**src/rtl/mul_div_unit_iter_pkg.sv**
```systemverilog
`default_nettype none
// +----------------------------------------------------------------------------+
// | Module   : mul_pkg                                                          |
// | Purpose  : Shared definitions for the iterative multiply / count unit:      |
// |            func codes, FSM state encoding and op-classification helpers.    |
// | Revision : 1.0 - initial release                                            |
// +----------------------------------------------------------------------------+
package mul_pkg;

  localparam int FUNC_W = 6;

  // Op-select codes driven by the decoder on `func`.
  localparam logic [FUNC_W-1:0] MADD  = 6'h00;
  localparam logic [FUNC_W-1:0] MADDU = 6'h01;
  localparam logic [FUNC_W-1:0] MUL   = 6'h02;
  localparam logic [FUNC_W-1:0] MSUB  = 6'h04;
  localparam logic [FUNC_W-1:0] MSUBU = 6'h05;
  localparam logic [FUNC_W-1:0] MULT  = 6'h18;
  localparam logic [FUNC_W-1:0] MULTU = 6'h19;
  localparam logic [FUNC_W-1:0] CLZ   = 6'h20;
  localparam logic [FUNC_W-1:0] CLO   = 6'h21;

  typedef enum logic [1:0] {
    IDLE   = 2'd0,
    CALC   = 2'd1,
    COUNT  = 2'd2,
    FINISH = 2'd3
  } state_e;

  // Signed multiply ops operate on magnitudes and fix the sign at the end.
  function automatic logic is_signed(input logic [FUNC_W-1:0] func);
    return (func == MUL) || (func == MULT) || (func == MADD) || (func == MSUB);
  endfunction

  function automatic logic is_count(input logic [FUNC_W-1:0] func);
    return (func == CLZ) || (func == CLO);
  endfunction

  function automatic logic is_valid_func(input logic [FUNC_W-1:0] func);
    return is_signed(func) || is_count(func) ||
           (func == MULTU) || (func == MADDU) || (func == MSUBU);
  endfunction

endpackage
`default_nettype wire

```
**src/rtl/mul_div_unit_iter_if.sv**
```systemverilog
`default_nettype none
// +----------------------------------------------------------------------------+
// | Module   : mul_div_unit_iter_if                                             |
// | Purpose  : Request / response bundle between the EX-stage decoder and the   |
// |            iterative multiply / count unit.                                 |
// | Ports    : master - decoder side (drives start/func/operands/flush/MTHI/LO) |
// |            slave  - unit side (drives busy/done/result/hi/lo)               |
// | Revision : 1.0 - initial release                                            |
// +----------------------------------------------------------------------------+
interface mul_div_unit_iter_if #(
  parameter int WIDTH = 32
) ();
  import mul_pkg::*;

  logic              start;
  logic [FUNC_W-1:0] func;
  logic [WIDTH-1:0]  a;
  logic [WIDTH-1:0]  b;
  logic              flush;
  logic              wr_hi;
  logic              wr_lo;
  logic [WIDTH-1:0]  wr_data;
  logic              busy;
  logic              done;
  logic [WIDTH-1:0]  result;
  logic [WIDTH-1:0]  hi;
  logic [WIDTH-1:0]  lo;

  modport master (
    output start, func, a, b, flush, wr_hi, wr_lo, wr_data,
    input  busy, done, result, hi, lo
  );

  modport slave (
    input  start, func, a, b, flush, wr_hi, wr_lo, wr_data,
    output busy, done, result, hi, lo
  );

endinterface
`default_nettype wire

```
**src/rtl/mul_div_unit_iter_clz_count.sv**
```systemverilog
`default_nettype none
// +----------------------------------------------------------------------------+
// | Module   : clz_count                                                        |
// | Purpose  : Combinational leading-zero counter. Returns WIDTH for an         |
// |            all-zero input. Leading ones are counted by feeding ~value.      |
// | Ports    : value (WIDTH in), count (CNT_W out)                              |
// | Revision : 1.0 - initial release                                            |
// +----------------------------------------------------------------------------+
module clz_count #(
  parameter int WIDTH = 32,
  parameter int CNT_W = 6
) (
  input  logic [WIDTH-1:0] value,
  output logic [CNT_W-1:0] count
);

  // Ascending scan: the highest set bit is the last to overwrite the count.
  always_comb begin
    count = CNT_W'(WIDTH);
    for (int i = 0; i < WIDTH; i++) begin
      if (value[i]) count = CNT_W'(WIDTH - 1 - i);
    end
  end

endmodule
`default_nettype wire

```
**src/rtl/mul_div_unit_iter.sv**
```systemverilog
`default_nettype none
// +----------------------------------------------------------------------------+
// | Module   : mul_div_unit_iter                                                |
// | Purpose  : Iterative radix-2 multiply / multiply-accumulate unit with       |
// |            CLO/CLZ, owning the architectural HI/LO registers.               |
// | Ports    : clk, rst (sync, active high)                                     |
// |            bus (slave) - start/func/a/b/flush/wr_hi/wr_lo/wr_data in,       |
// |                          busy/done/result/hi/lo out                         |
// | Revision : 1.0 - initial release                                            |
// +----------------------------------------------------------------------------+
module mul_div_unit_iter
  import mul_pkg::*;
#(
  parameter int WIDTH = 32,
  parameter int CNT_W = 6
) (
  input  logic                clk,
  input  logic                rst,
  mul_div_unit_iter_if.slave  bus
);

  localparam int PW = 2 * WIDTH;

  state_e            state_q,  state_d;
  logic [FUNC_W-1:0] func_q,   func_d;
  logic              sign_q,   sign_d;
  logic [WIDTH-1:0]  a_q,      a_d;
  logic [WIDTH-1:0]  mcand_q,  mcand_d;
  logic [PW-1:0]     acc_q,    acc_d;
  logic [CNT_W-1:0]  iter_q,   iter_d;
  logic              busy_q,   busy_d;
  logic [WIDTH-1:0]  result_q, result_d;
  logic [WIDTH-1:0]  hi_q,     hi_d;
  logic [WIDTH-1:0]  lo_q,     lo_d;

  logic              w_signed_op;
  logic [WIDTH-1:0]  w_mag_a;
  logic [WIDTH-1:0]  w_mag_b;
  logic [WIDTH:0]    w_sum;
  logic [PW-1:0]     w_step;
  logic [PW-1:0]     w_prod;
  logic [PW-1:0]     w_final;
  logic [CNT_W-1:0]  w_cnt;
  logic [WIDTH-1:0]  w_cnt_ext;
  logic              w_done;

  assign w_signed_op = is_signed(bus.func);
  assign w_mag_a     = (w_signed_op && bus.a[WIDTH-1]) ? -bus.a : bus.a;
  assign w_mag_b     = (w_signed_op && bus.b[WIDTH-1]) ? -bus.b : bus.b;

  // acc holds {partial product, remaining multiplier bits}; the multiplier
  // LSB selects whether the multiplicand is added before the right shift.
  assign w_sum  = {1'b0, acc_q[PW-1:WIDTH]} + {1'b0, {WIDTH{acc_q[0]}} & mcand_q};
  assign w_step = {w_sum, acc_q[WIDTH-1:1]};
  assign w_prod = sign_q ? -w_step : w_step;

  // Final {hi,lo} (or MUL product) is staged into acc on the last CALC edge.
  // HI/LO cannot change while busy, so accumulating against hi_q/lo_q here
  // matches committing in FINISH.
  always_comb begin
    w_final = w_prod;
    if ((func_q == MADD) || (func_q == MADDU)) begin
      w_final = {hi_q, lo_q} + w_prod;
    end else if ((func_q == MSUB) || (func_q == MSUBU)) begin
      w_final = {hi_q, lo_q} - w_prod;
    end
  end

  clz_count #(
    .WIDTH (WIDTH),
    .CNT_W (CNT_W)
  ) u_clz_count (
    .value ((func_q == CLO) ? ~a_q : a_q),
    .count (w_cnt)
  );

  assign w_cnt_ext = {{(WIDTH - CNT_W){1'b0}}, w_cnt};

  // done is qualified by flush in the same cycle so a flush landing on the
  // completing cycle suppresses both the pulse and the HI/LO/result commit.
  assign w_done     = ((state_q == FINISH) || (state_q == COUNT)) && !bus.flush;
  assign bus.done   = w_done;
  assign bus.busy   = busy_q;
  assign bus.hi     = hi_q;
  assign bus.lo     = lo_q;
  assign bus.result = !w_done ? result_q
                    : ((state_q == COUNT) ? w_cnt_ext : acc_q[WIDTH-1:0]);

  always_comb begin
    state_d  = state_q;
    func_d   = func_q;
    sign_d   = sign_q;
    a_d      = a_q;
    mcand_d  = mcand_q;
    acc_d    = acc_q;
    iter_d   = iter_q;
    result_d = result_q;
    hi_d     = hi_q;
    lo_d     = lo_q;

    case (state_q)
      IDLE: begin
        if (bus.wr_hi) hi_d = bus.wr_data;
        if (bus.wr_lo) lo_d = bus.wr_data;
        if (bus.start && !bus.flush && is_valid_func(bus.func)) begin
          func_d  = bus.func;
          a_d     = bus.a;
          sign_d  = w_signed_op && (bus.a[WIDTH-1] ^ bus.b[WIDTH-1]);
          mcand_d = w_mag_a;
          acc_d   = {{WIDTH{1'b0}}, w_mag_b};
          iter_d  = CNT_W'(WIDTH - 1);
          state_d = is_count(bus.func) ? COUNT : CALC;
        end
      end

      CALC: begin
        if (bus.flush) begin
          state_d = IDLE;
        end else if (iter_q == '0) begin
          acc_d   = w_final;
          state_d = FINISH;
        end else begin
          acc_d  = w_step;
          iter_d = iter_q - 1'b1;
        end
      end

      COUNT: begin
        if (!bus.flush) result_d = w_cnt_ext;
        state_d = IDLE;
      end

      FINISH: begin
        if (!bus.flush) begin
          result_d = acc_q[WIDTH-1:0];
          if (func_q != MUL) begin
            hi_d = acc_q[PW-1:WIDTH];
            lo_d = acc_q[WIDTH-1:0];
          end
        end
        state_d = IDLE;
      end

      default: state_d = IDLE;
    endcase

    busy_d = (state_d != IDLE);
  end

  always_ff @(posedge clk) begin
    if (rst) begin
      state_q  <= IDLE;
      func_q   <= '0;
      sign_q   <= 1'b0;
      a_q      <= '0;
      mcand_q  <= '0;
      acc_q    <= '0;
      iter_q   <= '0;
      busy_q   <= 1'b0;
      result_q <= '0;
      hi_q     <= '0;
      lo_q     <= '0;
    end else begin
      state_q  <= state_d;
      func_q   <= func_d;
      sign_q   <= sign_d;
      a_q      <= a_d;
      mcand_q  <= mcand_d;
      acc_q    <= acc_d;
      iter_q   <= iter_d;
      busy_q   <= busy_d;
      result_q <= result_d;
      hi_q     <= hi_d;
      lo_q     <= lo_d;
    end
  end

endmodule
`default_nettype wire

```
**src/flat_wrapper.sv**
```systemverilog
// flat-port wrapper written by rule: the top's interface ports become plain ports
module mul_div_unit_iter_flat import mul_pkg::*;
#(
  parameter int WIDTH = 32,
  parameter int CNT_W = 6
)
  (clk, rst, bus_start, bus_func, bus_a, bus_b, bus_flush, bus_wr_hi, bus_wr_lo, bus_wr_data, bus_busy, bus_done, bus_result, bus_hi, bus_lo);
  mul_div_unit_iter_if #(.WIDTH(WIDTH)) bus_i ();
  input  logic clk;
  input  logic rst;
  input wire logic [$bits(bus_i.start)-1:0] bus_start;
  input wire logic [$bits(bus_i.func)-1:0] bus_func;
  input wire logic [$bits(bus_i.a)-1:0] bus_a;
  input wire logic [$bits(bus_i.b)-1:0] bus_b;
  input wire logic [$bits(bus_i.flush)-1:0] bus_flush;
  input wire logic [$bits(bus_i.wr_hi)-1:0] bus_wr_hi;
  input wire logic [$bits(bus_i.wr_lo)-1:0] bus_wr_lo;
  input wire logic [$bits(bus_i.wr_data)-1:0] bus_wr_data;
  output wire logic [$bits(bus_i.busy)-1:0] bus_busy;
  output wire logic [$bits(bus_i.done)-1:0] bus_done;
  output wire logic [$bits(bus_i.result)-1:0] bus_result;
  output wire logic [$bits(bus_i.hi)-1:0] bus_hi;
  output wire logic [$bits(bus_i.lo)-1:0] bus_lo;
  assign bus_i.start = bus_start;
  assign bus_i.func = bus_func;
  assign bus_i.a = bus_a;
  assign bus_i.b = bus_b;
  assign bus_i.flush = bus_flush;
  assign bus_i.wr_hi = bus_wr_hi;
  assign bus_i.wr_lo = bus_wr_lo;
  assign bus_i.wr_data = bus_wr_data;
  assign bus_busy = bus_i.busy;
  assign bus_done = bus_i.done;
  assign bus_result = bus_i.result;
  assign bus_hi = bus_i.hi;
  assign bus_lo = bus_i.lo;
  mul_div_unit_iter #(.WIDTH(WIDTH), .CNT_W(CNT_W)) u_core (.clk(clk), .rst(rst), .bus(bus_i));
endmodule
```
**config.mk**
```make
export PLATFORM = asap7
export DESIGN_NAME = mul_div_unit_iter_flat
export DESIGN_NICKNAME = d
export VERILOG_FILES = /design/src/rtl/mul_div_unit_iter_pkg.sv /design/src/rtl/mul_div_unit_iter_if.sv /design/src/rtl/mul_div_unit_iter_clz_count.sv /design/src/rtl/mul_div_unit_iter.sv /design/src/flat_wrapper.sv
export SDC_FILE = /design/constraint.sdc
export NUM_CORES = 1
export LEC_CHECK = 0
export BUFFER_PORTS_ARGS = -buffer_cell BUFx2_ASAP7_75t_R
export CAP_MARGIN = 20
export CORE_MARGIN = 1
export CORE_UTILIZATION = 60
export CORNER = WC
export CTS_CLUSTER_DIAMETER = 5
export CTS_CLUSTER_SIZE = 12
export DETAILED_ROUTE_END_ITERATION = 6
export PLACE_DENSITY = 0.79
export SLEW_MARGIN = 10
export SYNTH_ARGS = -nofsm -noshare
export SYNTH_HDL_FRONTEND = slang
export SYNTH_SLANG_ARGS = --single-unit
```
**constraint.sdc**
```tcl
# times in ps, capacitances in fF
create_clock -name clk -period 5220 [get_ports clk]
set_input_delay 261 -clock clk [delete_from_list [all_inputs] [get_ports clk]]
set_output_delay 261 -clock clk [all_outputs]
set_load 0.5 [all_outputs]
```
==> results by stage, run 1 <==
Status:
- The run finished with clean final reports.

Clocking:
- The post-CTS setup buffer count is 0.
- In this run, CTS created clock tree buffers numbering between 50 and 60.
- For the worst-skew pair, the clock arrives at the later sink with an insertion delay of 143 ps.
- The number of levels in the clock H-tree is 2.
- The maximum root-to-sink buffer count is 3.
- Gates resized during post-CTS repair numbered 0.
- The TritonCTS sink count is 239.
- TritonCTS built the clock tree.
- Clock-pin slew was measured on the worst setup and hold paths at ~16 ps.
- Buffers inserted to repair hold after CTS numbered 0.
- The tree is rooted in a BUFx8_ASAP7_75t_R.

Power and ir drop:
- For this design the ratio of total power to cell area is approximately 450 mW/mm2.
- The clock share of power is 0.430.
- The standby leakage power is approximately 6500 nW.
- The register share of total power is 0.229.
- The switching share of total power is 0.311.
- The switching power of the nets is roughly 68 uW.
- The internal power is about 140 uW.
- Of the total power, combinational logic draws 0.342.
- The overall power is 220 uW.
- Across the VDD grid, the largest voltage drop is between 0.0003 and 0.0004 V.

Yosys:
- The xor and xnor fraction of the mapped netlist area is 0.110.
- In the post-synthesis netlist, the cell with the most instances is BUFx2_ASAP7_75t_R.
- Of the post-synthesis cell area, the dominant cell type holds 0.150.
- The post-synthesis net count is 4,028.
- Ranked by instance count, the synthesized netlist is headed by 342 x BUFx2_ASAP7_75t_R, 302 x NAND2x1_ASAP7_75t_R, 278 x AO21x1_ASAP7_75t_R.
- In the synthesized netlist, the number of instances is slightly below 4k.
- The register bit count reported by yosys is 239.
- The share of the Yosys chip area taken by registers is 0.150.
- After synthesis, the netlist uses 54 different library cells.
- For this run, the number of Yosys warnings is 1.
- The adder-cell area share of the yosys netlist is 0.0328.
- The biggest area contributor in the post-synthesis netlist is DFFHQNx1_ASAP7_75t_R.
- Of the total synthesized cell area, the portion taken by AND, OR, NAND and NOR gates is 0.288.
- Among all flip-flop cells after synthesis, the most frequent one is DFFHQNx1_ASAP7_75t_R.
- By area the synthesized netlist is led by DFFHQNx1_ASAP7_75t_R 15%, XNOR2x2_ASAP7_75t_R 8.0%, OA211x2_ASAP7_75t_R 6.2%, NAND2x1_ASAP7_75t_R 5.7%, BUFx2_ASAP7_75t_R 5.4%.
- The cell area that synthesis handed to floorplanning was between 400 and 500 um2.
- The post-synthesis async set-or-reset flop share is 0.
- The mean instance size in the synthesized netlist is roughly 0.12 um2.
- The area fraction in compound gates after synthesis is 0.339.
- By area, the combinational part of the netlist is dominated by compound AO/OA/AOI/OAI gates.

Drt:
- The routed via count divided by cell count is 9.47.
- The routed via count is 39.2k.
- The detail route stage leaves a number of antenna-violating nets equal to 0.
- After detailed routing, the average wire length per cell comes to 3.11 um.
- For this run, design rule violations remaining after detail routing come to 0.
- The routed design has approximately 13,000 um of wire.
- After the first detailed-routing iteration, the DRC count stood at between 1k and 1.5k.
- The first detailed-routing pass ran for 5 iterations.

Worst hold path:
- The path class of the tightest hold or removal check is reg -> reg.
- The end of the worst hold path is u_core.bus.hi[31]$_SDFFE_PP0P_.
- The beginning of the worst hold path is u_core.bus.hi[31]$_SDFFE_PP0P_.
- The worst hold path depth is 1.

Timing:
- After layout, the worst setup slack is about 3500 ps.
- The peak clock frequency supported by timing is between 500 and 600 MHz.
- The final max-slew violation count is 0.
- In the finished design, the share of the clock period the worst path needs comes to 0.328.
- Setup repair after global routing left no endpoint under its margin.
- The max-slew headroom at the worst pin is 0.110.
- The total negative slack for setup checks is 0 ps.
- For the pin with the worst max-slew slack, the measured transition is approximately 280 ps.
- Setup violations remaining at the end of the flow were counted as 0.
- The final critical-path required period is 1714 ps.
- The final setup skew is approximately 16 ps.
- The number of hold violations in the final report is 0.

Global route:
- The number of global-route vias before repair came to 32.5k.
- Across every metal layer, demand over resource in global routing totals 0.165.
- Entering global routing, the biggest net connects 77 pins.
- The first global-routing pass estimated around 19,000 um of wire.
- After global routing the overflow that remains totals 0.

Placed design:
- The last weighted congestion value of the routability-driven placer is between 0.6 and 0.7.
- After legalization and detailed placement, the total HPWL measured between 9000 and 10,000 um.
- The count of input and output buffers is between 200 and 250.
- The setup slack after placement is ~3500 ps.

Job:
- The tool flagged a number of max-cap violations equal to 0.

Layout:
- Once layout is complete, the utilization of the core stands at 0.634.
- 0 antenna diodes ended up in the layout.
- At the end of the flow, the number of nets in the layout was slightly below 4k.
- The layout-stage area growth over the synthesis result is 4.49%.
- In the final layout, the share of cells above drive strength 1 is 0.435.
- Registers take about 70 um2.
- The area of combinational cells with multiple inputs is ~360 um2.
- The number of fill cells in the layout is between 4k and 5k.

Setup path:
- At the worst endpoint, the arrival time is about 1800 ps.
- The worst register-to-register path ends at u_core.acc_q[63]$_SDFFE_PP0P_.
- The worst setup path is of the reg -> reg kind.
- The maximum fanout count along the critical path is 37.
- The worst setup path is launched from a flip-flop.
- Counting cells, the worst reg-to-reg path comes to 25.
- In this run the critical register-to-register path is launched from u_core.acc_q[0]$_SDFFE_PP0P_.
- The endpoint kind of the worst setup timing path is a flip-flop.
- The setup slack of the worst register-to-register path is ~3500 ps.
- The maximum cell stage delay along the critical path is around 190 ps.
- Among all stages on the critical path, the largest delay is contributed by FAx1_ASAP7_75t_R.
- STA puts the critical path data required time at around 5300 ps.

Die:
- The initial utilization of the core area, before any placement, comes to 0.606.
- Row generation in the floorplan step produced around 100 rows.
- The die is about 30 um tall.
- The region available for standard cell placement spans 764 um2.
- The full die area is slightly below 900 um2.
- The die is between 20 and 30 um wide.
- The number of ports placed on the die boundary is 206.
power groups by stage:
| stage | Clock [mW] | Sequential, mW | Combinational, mW |
|---|---|---|---|
| 2_1_floorplan | 0 | 0.0489 | 0.0660 |
| 3_5_place_dp | 0 | 0.0511 | 0.0735 |
| 4_1_cts | 0.0942 | 0.0501 | 0.0737 |
| 3_3_place_gp | 0 | 0.0511 | 0.0731 |
| 6_report | 0.0943 | 0.0502 | 0.0750 |
| 5_1_grt | 0.0962 | 0.0503 | 0.0769 |
cell usage in the layout (no fill, tap or decap), types with 19 or more instances in the layout:
master / instances
MAJx2_ASAP7_75t_R: 108
INVx1_ASAP7_75t_R: 197
AND5x1_ASAP7_75t_R: 35
OR2x2_ASAP7_75t_R: 136
NAND2x1_ASAP7_75t_R: 302
OR4x1_ASAP7_75t_R: 81
AND2x2_ASAP7_75t_R: 205
DFFHQNx1_ASAP7_75t_R: 236
OAI21x1_ASAP7_75t_R: 82
NOR3x1_ASAP7_75t_R: 27
XNOR2x2_ASAP7_75t_R: 232
OA211x2_ASAP7_75t_R: 245
AO211x2_ASAP7_75t_R: 19
AOI21x1_ASAP7_75t_R: 68
OA31x2_ASAP7_75t_R: 35
OR3x1_ASAP7_75t_R: 213
AO221x1_ASAP7_75t_R: 54
AOI211x1_ASAP7_75t_R: 103
AND3x1_ASAP7_75t_R: 159
BUFx2_ASAP7_75t_R: 230
XOR2x2_ASAP7_75t_R: 78
OR5x1_ASAP7_75t_R: 22
OAI22x1_ASAP7_75t_R: 35
AND4x1_ASAP7_75t_R: 76
AO21x1_ASAP7_75t_R: 278
AO32x1_ASAP7_75t_R: 37
OA21x2_ASAP7_75t_R: 204
AO31x2_ASAP7_75t_R: 35
BUFx16f_ASAP7_75t_R: 46
NOR2x1_ASAP7_75t_R: 120
NAND3x1_ASAP7_75t_R: 25
through the flow:
stage                     hold slack (ps)  area [um2]  cells
after floorplan                      82.5         463   3915
after global placement               85.4         461   4047
after detailed placement             86.3         461   4047
after CTS                            87.1         484   4139
after global routing                 92.6         484   4139
final                                86.7         484   4139
cell type report:
type / count / share of cell area
multi-input combinational: 3107 / 0.737
sequential: 239 / 0.144
timing repair buffer: 242 / 0.0376
clock buffer: 71 / 0.0414
inverter: 203 / 0.0186
tap: 256 / 0.0154
clock inverter: 21 / 0.00590
kinds of logic after synthesis:
family                     after synthesis
xor gates and xnor gates               316
adders and majority gates              113
buffers and inverters                  569
and+or+nand+nor                       1417
AOI/OAI and AO/OA                     1261
DFF                                    239
worst max-delay path by stage:
stage / startpoint / to
floorplan: u_core.acc_q[0]$_SDFFE_PP0P_ / u_core.acc_q[63]$_SDFFE_PP0P_
global placement: u_core.acc_q[0]$_SDFFE_PP0P_ / u_core.acc_q[63]$_SDFFE_PP0P_
detailed placement: u_core.acc_q[0]$_SDFFE_PP0P_ / u_core.acc_q[63]$_SDFFE_PP0P_
CTS: u_core.acc_q[0]$_SDFFE_PP0P_ / u_core.acc_q[63]$_SDFFE_PP0P_
global route: u_core.acc_q[0]$_SDFFE_PP0P_ / u_core.acc_q[63]$_SDFFE_PP0P_
finish: u_core.acc_q[0]$_SDFFE_PP0P_ / u_core.acc_q[63]$_SDFFE_PP0P_
layer usage:
metal,track usage,routed length (um),up-vias
M1,-,-,14100
M7,0,0,-
M6,0,10,0
M3,0.291,5470,3803
M5,0.0348,435,16
M4,0.0734,2490,331
M2,0.413,4460,20900
sequential cells by signal (all words and copies together) (netlist names), 2 cells and up:
name	count
u_core.a_q	31
u_core.acc_q	64
u_core.bus.hi	32
u_core.bus.lo	32
u_core.func_q	6
u_core.iter_q	6
u_core.mcand_q	32
u_core.result_q	32
u_core.state_q	2
worst max-delay path: cells and delay by family (launching register included):
family,cells,cell delay (ps)
AND/OR/NAND/NOR,4,245
XOR/XNOR,2,112
adder cells (fa/ha/maj),3,294
AO/OA/AOI/OAI,13,723
flip-flops,1,180
buffers and inverters,3,134
Power figures use the tool's default switching activity.
==> run 2: changes to the inputs <==
Clock period 5220 ps to 1720 ps, I/O delays scaled along.
==> results by stage, run 2 (same netlist as run 1, synthesis figures left out) <==
Clocking:
- The post-CTS setup buffer count is 0 (unchanged).
- The TritonCTS sink count is 239 (unchanged).
- The clock root buffer master is BUFx8_ASAP7_75t_R.
- The post-cts resize count is 0 (unchanged).
- The maximum root-to-sink buffer count is 3 (unchanged).
- The number of buffers created by CTS is 48 (-5.9%).
- The clock transition at the registers of the reported paths is 18 ps (+2 ps).
- The clock latency on the worst-skew pair is 147 ps (+4 ps).
- The CTS tree is done.
- The number of levels in the clock H-tree is 2 (unchanged).

Drt:
- The routed length per placed instance is 3.12 um (+0.44%).
- The routed via count divided by cell count came to 9.48 (about the same).
- The routed via count is 39.4k (+0.46%).
- The wire length reported by the detailed router was 13,000 um (+0.80%).
- The iteration-0 DRC count of the detailed router is 1,116 (-4.4%).
- The length of the first detailed-routing pass in iterations is 4 (-1).
- The number of DRC violations after detailed routing was 0 (unchanged).
- The final antenna-violating net count is 0 (unchanged).

Worst hold path:
- The worst hold path terminates at u_core.bus.hi[9]$_SDFFE_PP0P_.
- The worst hold path depth is 3 (+2).
- In this run the worst hold path is classified as in -> reg.
- The worst hold path begins at bus_wr_hi.

Setup path:
- The startpoint type of the worst setup path is a flip-flop.
- The endpoint kind of the worst setup timing path is a flip-flop.
- The setup slack of the worst register-to-register path was 194 ps (-3312 ps).
- The startpoint-to-endpoint class of the critical path is reg -> reg.
- The maximum fanout count along the critical path came to 22 (-41%).
- The logic depth of the worst register-to-register path is 26 (+4.0%).
- The data required time at the worst endpoint is 1847 ps (-3499 ps).
- The arrival time reported for the critical path endpoint is 1654 ps (-187 ps).
- The start of the worst register-to-register path is u_core.acc_q[0]$_SDFFE_PP0P_.
- The endpoint of the most critical register-to-register path is u_core.acc_q[63]$_SDFFE_PP0P_.

Job:
- The count of max-cap constraint violations is 0 (unchanged).

Timing:
- The final setup skew is 19.1 ps (+3.01 ps).
- The final period utilization is 0.887 (+0.559).
- The worst-margin pin slew was 297 ps (+11.8 ps).
- The max-slew headroom at the worst pin is 0.0733 (-0.0369).
- The peak clock frequency supported by timing was 655 MHz (+12%).
- The final critical-path required period is 1526 ps (-188 ps).
- The final max-slew violation count is 0 (unchanged).
- The final setup violation count is 0 (unchanged).
- The final worst setup slack was 194 ps (-3312 ps).
- The total negative slack for setup checks is 0 ps (unchanged).
- Setup repair after global routing left no endpoint under its margin.
- The number of hold violations in the final report is 0 (unchanged).

Layout:
- The flip-flop count of the largest register after layout is 64 (unchanged).
- The final non-filler cell area is 488 um2 (+0.85%).
- Leaving out fill and tap cells, the most frequent cell in the layout is NAND2x1_ASAP7_75t_R.
- Relative to the synthesized area, the layout overhead comes to 5.37%.
- The count of antenna diodes in the layout is 0 (unchanged).
- The register ranked first by flip-flop count is u_core.acc_q.
- The final core utilization is 0.639 (+0.00536).
- The fraction of layout instances using a drive strength above 1 came to 0.437 (+0.00217).
- In the layout the commonest cells are 302 x NAND2x1_ASAP7_75t_R, 278 x AO21x1_ASAP7_75t_R, 245 x OA211x2_ASAP7_75t_R.
- The post-layout net count is 3,972 (+0.38%).

Die:
- The placeable core region is 764 um2 (unchanged).
- The number of placement rows came to 102 (unchanged).
- The full die area came to 888 um2 (unchanged).
- The effective utilization at floorplan is 0.606 (unchanged).
- The number of ports placed on the die boundary is 206 (unchanged).
- The vertical extent of the die is 29.8 um (unchanged).
- The width of the chip is 29.8 um (unchanged).

Placed design:
- The last weighted congestion value of the routability-driven placer was 0.655 (-0.40%).
- The count of input and output buffers is 205 (unchanged).
- The total cell area at the placement stage is 461 um2 (about the same).
- The setup slack after placement is 225 ps (-3307 ps).
- The sum of net half-perimeters after detailed placement is 9770 um (+0.69%).

Global route:
- The total track usage is 0.167 (+0.00250).
- The maximum number of pins on one net before global-route repair is 91 (+18%).
- The number of global-route vias before repair came to 32.8k (+0.73%).
- The first-pass GRT wire length is 18,900 um (+1.3%).
- The sum of overflow across all layers after global routing is 0 (unchanged).

Power and ir drop:
- The standby leakage power is 6550 nW (+0.52%).
- The worst ir drop on vdd is 0.00110 V (+190%).
- The power per standard cell area is 1360 mW/mm2 (+200%).
- The overall power came to 664 uW (+200%).

Status:
- The run finished with clean final reports.
run 2: changes by cell type in the layout (fill, tap and decap cells not counted), sizes merged:
cell,previous run,this run
CKINVDC,3,14
INV,221,216
BUF,313,322
run 2: worst max path at each step:
stage	startpoint	slack, ps	end	cells after the start
floorplan	u_core.acc_q[0]$_SDFFE_PP0P_	2	u_core.acc_q[63]$_SDFFE_PP0P_	34
global placement	u_core.acc_q[0]$_SDFFE_PP0P_	245	u_core.acc_q[63]$_SDFFE_PP0P_	26
detailed placement	u_core.acc_q[0]$_SDFFE_PP0P_	225	u_core.acc_q[63]$_SDFFE_PP0P_	26
CTS	u_core.acc_q[0]$_SDFFE_PP0P_	210	u_core.acc_q[63]$_SDFFE_PP0P_	26
global route	u_core.acc_q[0]$_SDFFE_PP0P_	158	u_core.acc_q[63]$_SDFFE_PP0P_	26
finish	u_core.acc_q[0]$_SDFFE_PP0P_	194	u_core.acc_q[63]$_SDFFE_PP0P_	26
run 2: routing by layer:
metal | wire, um | global-route usage
M5 | 456 | 0.0380
M4 | 2460 | 0.0681
M3 | 5490 | 0.293
M6 | 13 | 0
M7 | 0 | 0
M2 | 4550 | 0.425
run 2: where the power goes:
group | leakage (nW) | total [mW] | internal (mW) | switching (mW)
Clock | 488 | 0.295 | 0.202 | 0.0924
Sequential | 630 | 0.151 | 0.138 | 0.0121
Combinational | 5430 | 0.217 | 0.102 | 0.110
run 2: repair_timing:
action	CTS	global route
setup endpoints to repair	0	0
hold endpoints to repair	17	0
hold buffers	16	0
run 2: final cells by class:
class | instances | area, um2
clock buffers | 62 | 19.6
clock inverters | 27 | 6.18
fillers | 4051 | 276
inverters | 203 | 9.01
multi-input cells | 3107 | 357
flip-flops and latches | 239 | 69.8
well taps | 256 | 7.46
repair buffers | 260 | 19.5
run 2: per-stage QoR:
step,hold WS [ps],std cells
after floorplan,82.5,3915
after global placement,85.6,4049
after detailed placement,84.9,4049
after CTS,3.54,4154
after global routing,6.76,4154
final,12.7,4154
run 2: critical path, stage by stage (launching register included):
cell                  delay (ps)
DFFHQNx3_ASAP7_75t_R         156
OR3x1_ASAP7_75t_R             89
FAx1_ASAP7_75t_R              65
INVx1_ASAP7_75t_R             43
AO21x1_ASAP7_75t_R            39
AO221x1_ASAP7_75t_R           94
AOI21x1_ASAP7_75t_R           55
OA21x2_ASAP7_75t_R            56
AO21x1_ASAP7_75t_R            38
AO21x1_ASAP7_75t_R            45
AOI22x1_ASAP7_75t_R           45
AND2x2_ASAP7_75t_R            47
MAJx2_ASAP7_75t_R             45
INVx1_ASAP7_75t_R             23
FAx1_ASAP7_75t_R              61
BUFx2_ASAP7_75t_R             50
INVx1_ASAP7_75t_R             35
AND2x2_ASAP7_75t_R            36
AND5x1_ASAP7_75t_R            62
AO211x2_ASAP7_75t_R           63
XNOR2x2_ASAP7_75t_R           73
OR4x1_ASAP7_75t_R             59
AO21x1_ASAP7_75t_R            35
OA211x2_ASAP7_75t_R           57
XNOR2x1_ASAP7_75t_R           32
AO221x1_ASAP7_75t_R           45
AO32x1_ASAP7_75t_R            49
==> run 3: changes to the inputs <==
Settings changed: CORE_UTILIZATION 60 to 30, PLACE_DENSITY 0.79 to 0.45.
==> results by stage, run 3 (same netlist as run 1, synthesis figures left out) <==
Status:
- The run finished with clean final reports.

Die:
- The vertical extent of the die was 41.3 um (+39%).
- The number of ports placed on the die boundary is 206 (unchanged).
- The full die area is 0.00171 mm2 (+92%).
- The number of placement rows is 145 (+42%).
- The width of the chip came to 41.3 um (+39%).
- The placeable core region is 0.00154 mm2 (+100%).
- The effective utilization at floorplan is 0.302 (-0.305).

Timing:
- The peak clock frequency supported by timing is 662 MHz (+1.0%).
- The final setup violation count is 0 (unchanged).
- The final period utilization came to 0.879 (-0.00876).
- The final critical-path required period is 1511 ps (-15.1 ps).
- The worst-case hold slack came to 12.1 ps (-0.604 ps).
- The total negative slack for setup checks is 0 ps (unchanged).
- The final worst setup slack is 209 ps (+15.1 ps).
- The final max-slew violation count is 0 (unchanged).
- The number of hold violations in the final report is 0 (unchanged).
- The max-slew headroom at the worst pin is 0.213 (+0.139).
- The worst-margin pin slew is 252 ps (-44.5 ps).
- Setup repair after global routing left no endpoint under its margin.
- The final setup skew was 20.6 ps (+1.46 ps).

Global route:
- The sum of overflow across all layers after global routing is 0 (unchanged).
- The maximum number of pins on one net before global-route repair is 84 (-7.7%).
- The M2 routing resource usage after global routing is 0.287 (-0.139).
- The first-pass GRT wire length is 22,300 um (+18%).
- The total track usage is 0.108 (-0.0591).
- The layer carrying the most global-route usage is M2.
- The global routing M3 resource utilization was 0.200 (-0.0932).
- The M4 demand-to-capacity share in global routing was 0.0252 (-0.0430).
- The number of global-route vias before repair is 32.8k (+0.12%).

Clocking:
- The maximum root-to-sink buffer count is 3 (unchanged).
- The number of buffers created by CTS is 61 (+27%).
- The number of levels in the clock H-tree is 2 (unchanged).
- The post-CTS setup buffer count is 0 (unchanged).
- The clock transition at the registers of the reported paths was 17 ps (-2 ps).
- The post-cts resize count is 0 (unchanged).
- The clock latency on the worst-skew pair is 159 ps (+12 ps).
- The TritonCTS sink count came to 239 (unchanged).
- The CTS tree is done.
- CTS placed an instance of BUFx8_ASAP7_75t_R at the clock tree root.

Power and ir drop:
- The overall power is 741 uW (+12%).
- The worst ir drop on vdd came to 0.000776 V (-29%).
- The standby leakage power came to 6700 nW (+2.3%).
- The power per standard cell area came to 1490 mW/mm2 (+9.6%).

Setup path:
- The startpoint type of the worst setup path is a flip-flop.
- The arrival time reported for the critical path endpoint was 1647 ps (-7 ps).
- The maximum fanout count along the critical path is 15 (-32%).
- The data required time at the worst endpoint is 1855 ps (+8 ps).
- The start of the worst register-to-register path is u_core.acc_q[0]$_SDFFE_PP0P_.
- STA classifies the critical path endpoint as a flip-flop.
- The logic depth of the worst register-to-register path was 26 (unchanged).
- The startpoint-to-endpoint class of the critical path is reg -> reg.
- The setup slack of the worst register-to-register path is 209 ps (+15 ps).
- The endpoint of the most critical register-to-register path is u_core.acc_q[63]$_SDFFE_PP0P_.

Placed design:
- The total cell area at the placement stage is 465 um2 (+0.79%).
- The sum of net half-perimeters after detailed placement is 12,400 um (+27%).
- The count of input and output buffers is 205 (unchanged).
- The number of cells after detailed placement is 4,160 (+2.7%).
- The setup slack after placement came to 232 ps (+6.54 ps).
- The last weighted congestion value of the routability-driven placer came to 0.599 (-8.5%).

Drt:
- The routed via count is 39.3k (-0.21%).
- The number of DRC violations after detailed routing was 0 (unchanged).
- The iteration-0 DRC count of the detailed router is 826 (-26%).
- The routed via count divided by cell count is 9.15 (-3.5%).
- The final antenna-violating net count is 0 (unchanged).
- The wire length reported by the detailed router was 16,100 um (+24%).
- The length of the first detailed-routing pass in iterations is 5 (+1).
- The routed length per placed instance came to 3.75 um (+20%).

Layout:
- The final non-filler cell area is 497 um2 (+1.8%).
- The final non-filler cell total was 4,296 (+3.4%).
- The fraction of layout instances using a drive strength above 1 is 0.442 (+0.00501).
- Compared with the post-synthesis result, the final layout area differs by 7.31%.
- The final core utilization is 0.324 (-0.315).
- Ranked by flip-flop count, first place goes to u_core.acc_q.
- The flip-flop count of the largest register after layout came to 64 (unchanged).
- The library cell used most frequently in the layout, excluding fill and tap cells, is NAND2x1_ASAP7_75t_R.
- The post-layout net count is 3,994 (+0.55%).
- The count of antenna diodes in the layout was 0 (unchanged).
- The top cell types in the final layout, fill and taps aside, are 302 x NAND2x1_ASAP7_75t_R, 278 x AO21x1_ASAP7_75t_R, 252 x BUFx2_ASAP7_75t_R.

Worst hold path:
- The worst hold path depth is 3 (unchanged).
- For hold timing, the worst endpoint is u_core.func_q[0]$_SDFFE_PP0P_.
- The worst hold path begins at bus_func[0].
- In this run the worst hold path is classified as in -> reg.

Job:
- The count of max-cap constraint violations came to 0 (unchanged).
-- run 3: cell types whose count changed in the layout (fill, tap and decap cells not counted), moves of 2 or more --
cell                      previous run  this run
INVx5_ASAP7_75t_R                    7         4
BUFx2_ASAP7_75t_R                  243       252
CKINVDCx6p67_ASAP7_75t_R             6         3
BUFx10_ASAP7_75t_R                   2         6
BUFx24_ASAP7_75t_R                   9        12
CKINVDCx5p33_ASAP7_75t_R             6         2
BUFx16f_ASAP7_75t_R                 44        56
INVx8_ASAP7_75t_R                    0         2
CKINVDCx8_ASAP7_75t_R                0         2
BUFx5_ASAP7_75t_R                    9        12
BUFx4f_ASAP7_75t_R                   2         4
INVx3_ASAP7_75t_R                    4        12
-- run 3: worst max-delay path, cell delays in order (launching register included) --
cell	delay, ps
DFFHQNx3_ASAP7_75t_R	142
OR3x1_ASAP7_75t_R	84
FAx1_ASAP7_75t_R	66
INVx1_ASAP7_75t_R	44
AO21x1_ASAP7_75t_R	39
AO221x1_ASAP7_75t_R	92
AOI21x1_ASAP7_75t_R	54
OA21x2_ASAP7_75t_R	56
AO21x1_ASAP7_75t_R	39
AO21x1_ASAP7_75t_R	46
AOI22x1_ASAP7_75t_R	46
AND2x2_ASAP7_75t_R	47
MAJx2_ASAP7_75t_R	45
INVx1_ASAP7_75t_R	24
FAx1_ASAP7_75t_R	61
BUFx2_ASAP7_75t_R	51
INVx1_ASAP7_75t_R	32
AND2x2_ASAP7_75t_R	35
AND5x1_ASAP7_75t_R	62
AO211x2_ASAP7_75t_R	64
XNOR2x2_ASAP7_75t_R	73
OR4x1_ASAP7_75t_R	59
AO21x1_ASAP7_75t_R	36
OA211x2_ASAP7_75t_R	56
XNOR2x1_ASAP7_75t_R	33
AO221x1_ASAP7_75t_R	45
AO32x1_ASAP7_75t_R	49
-- run 3: worst max path at each step --
stage,startpoint,endpoint,cells after the start
floorplan,u_core.acc_q[0]$_SDFFE_PP0P_,u_core.acc_q[63]$_SDFFE_PP0P_,34
global placement,u_core.acc_q[0]$_SDFFE_PP0P_,u_core.acc_q[63]$_SDFFE_PP0P_,26
detailed placement,u_core.acc_q[0]$_SDFFE_PP0P_,u_core.acc_q[63]$_SDFFE_PP0P_,26
CTS,u_core.acc_q[0]$_SDFFE_PP0P_,u_core.acc_q[63]$_SDFFE_PP0P_,26
global route,u_core.acc_q[0]$_SDFFE_PP0P_,u_core.acc_q[63]$_SDFFE_PP0P_,26
finish,u_core.acc_q[0]$_SDFFE_PP0P_,u_core.acc_q[63]$_SDFFE_PP0P_,26
-- run 3: cell type report --
type	instances	area [um2]
fillers	7482	1040
multi-input cells	3107	357
flip-flops and latches	239	69.8
clock buffers	87	26.1
repair buffers	269	20.3
well taps	363	10.6
inverters	203	9.03
clock inverters	28	4.67
-- run 3: what timing repair did --
action,4_1_cts,5_1_grt
endpoints found under the setup margin,0,0
hold buffers,20,1
hold endpoints to repair,21,1
-- run 3: layer usage --
| layer | vias up | share of wire | wire length, um |
|---|---|---|---|
| M1 | 14200 | - | - |
| M2 | 22700 | 0.45 | 7300 |
| M3 | 2158 | 0.44 | 7170 |
| M4 | 251 | 0.083 | 1340 |
| M5 | 0 | 0.019 | 307 |
| M6 | 0 | 0 | 0 |
| M7 | - | 0 | 0 |
-- run 3: report_power, final --
part / switching, mW / internal, mW / leakage [nW]
Sequential: 0.0127 / 0.138 / 630
Combinational: 0.114 / 0.103 / 5450
Clock: 0.102 / 0.265 / 622
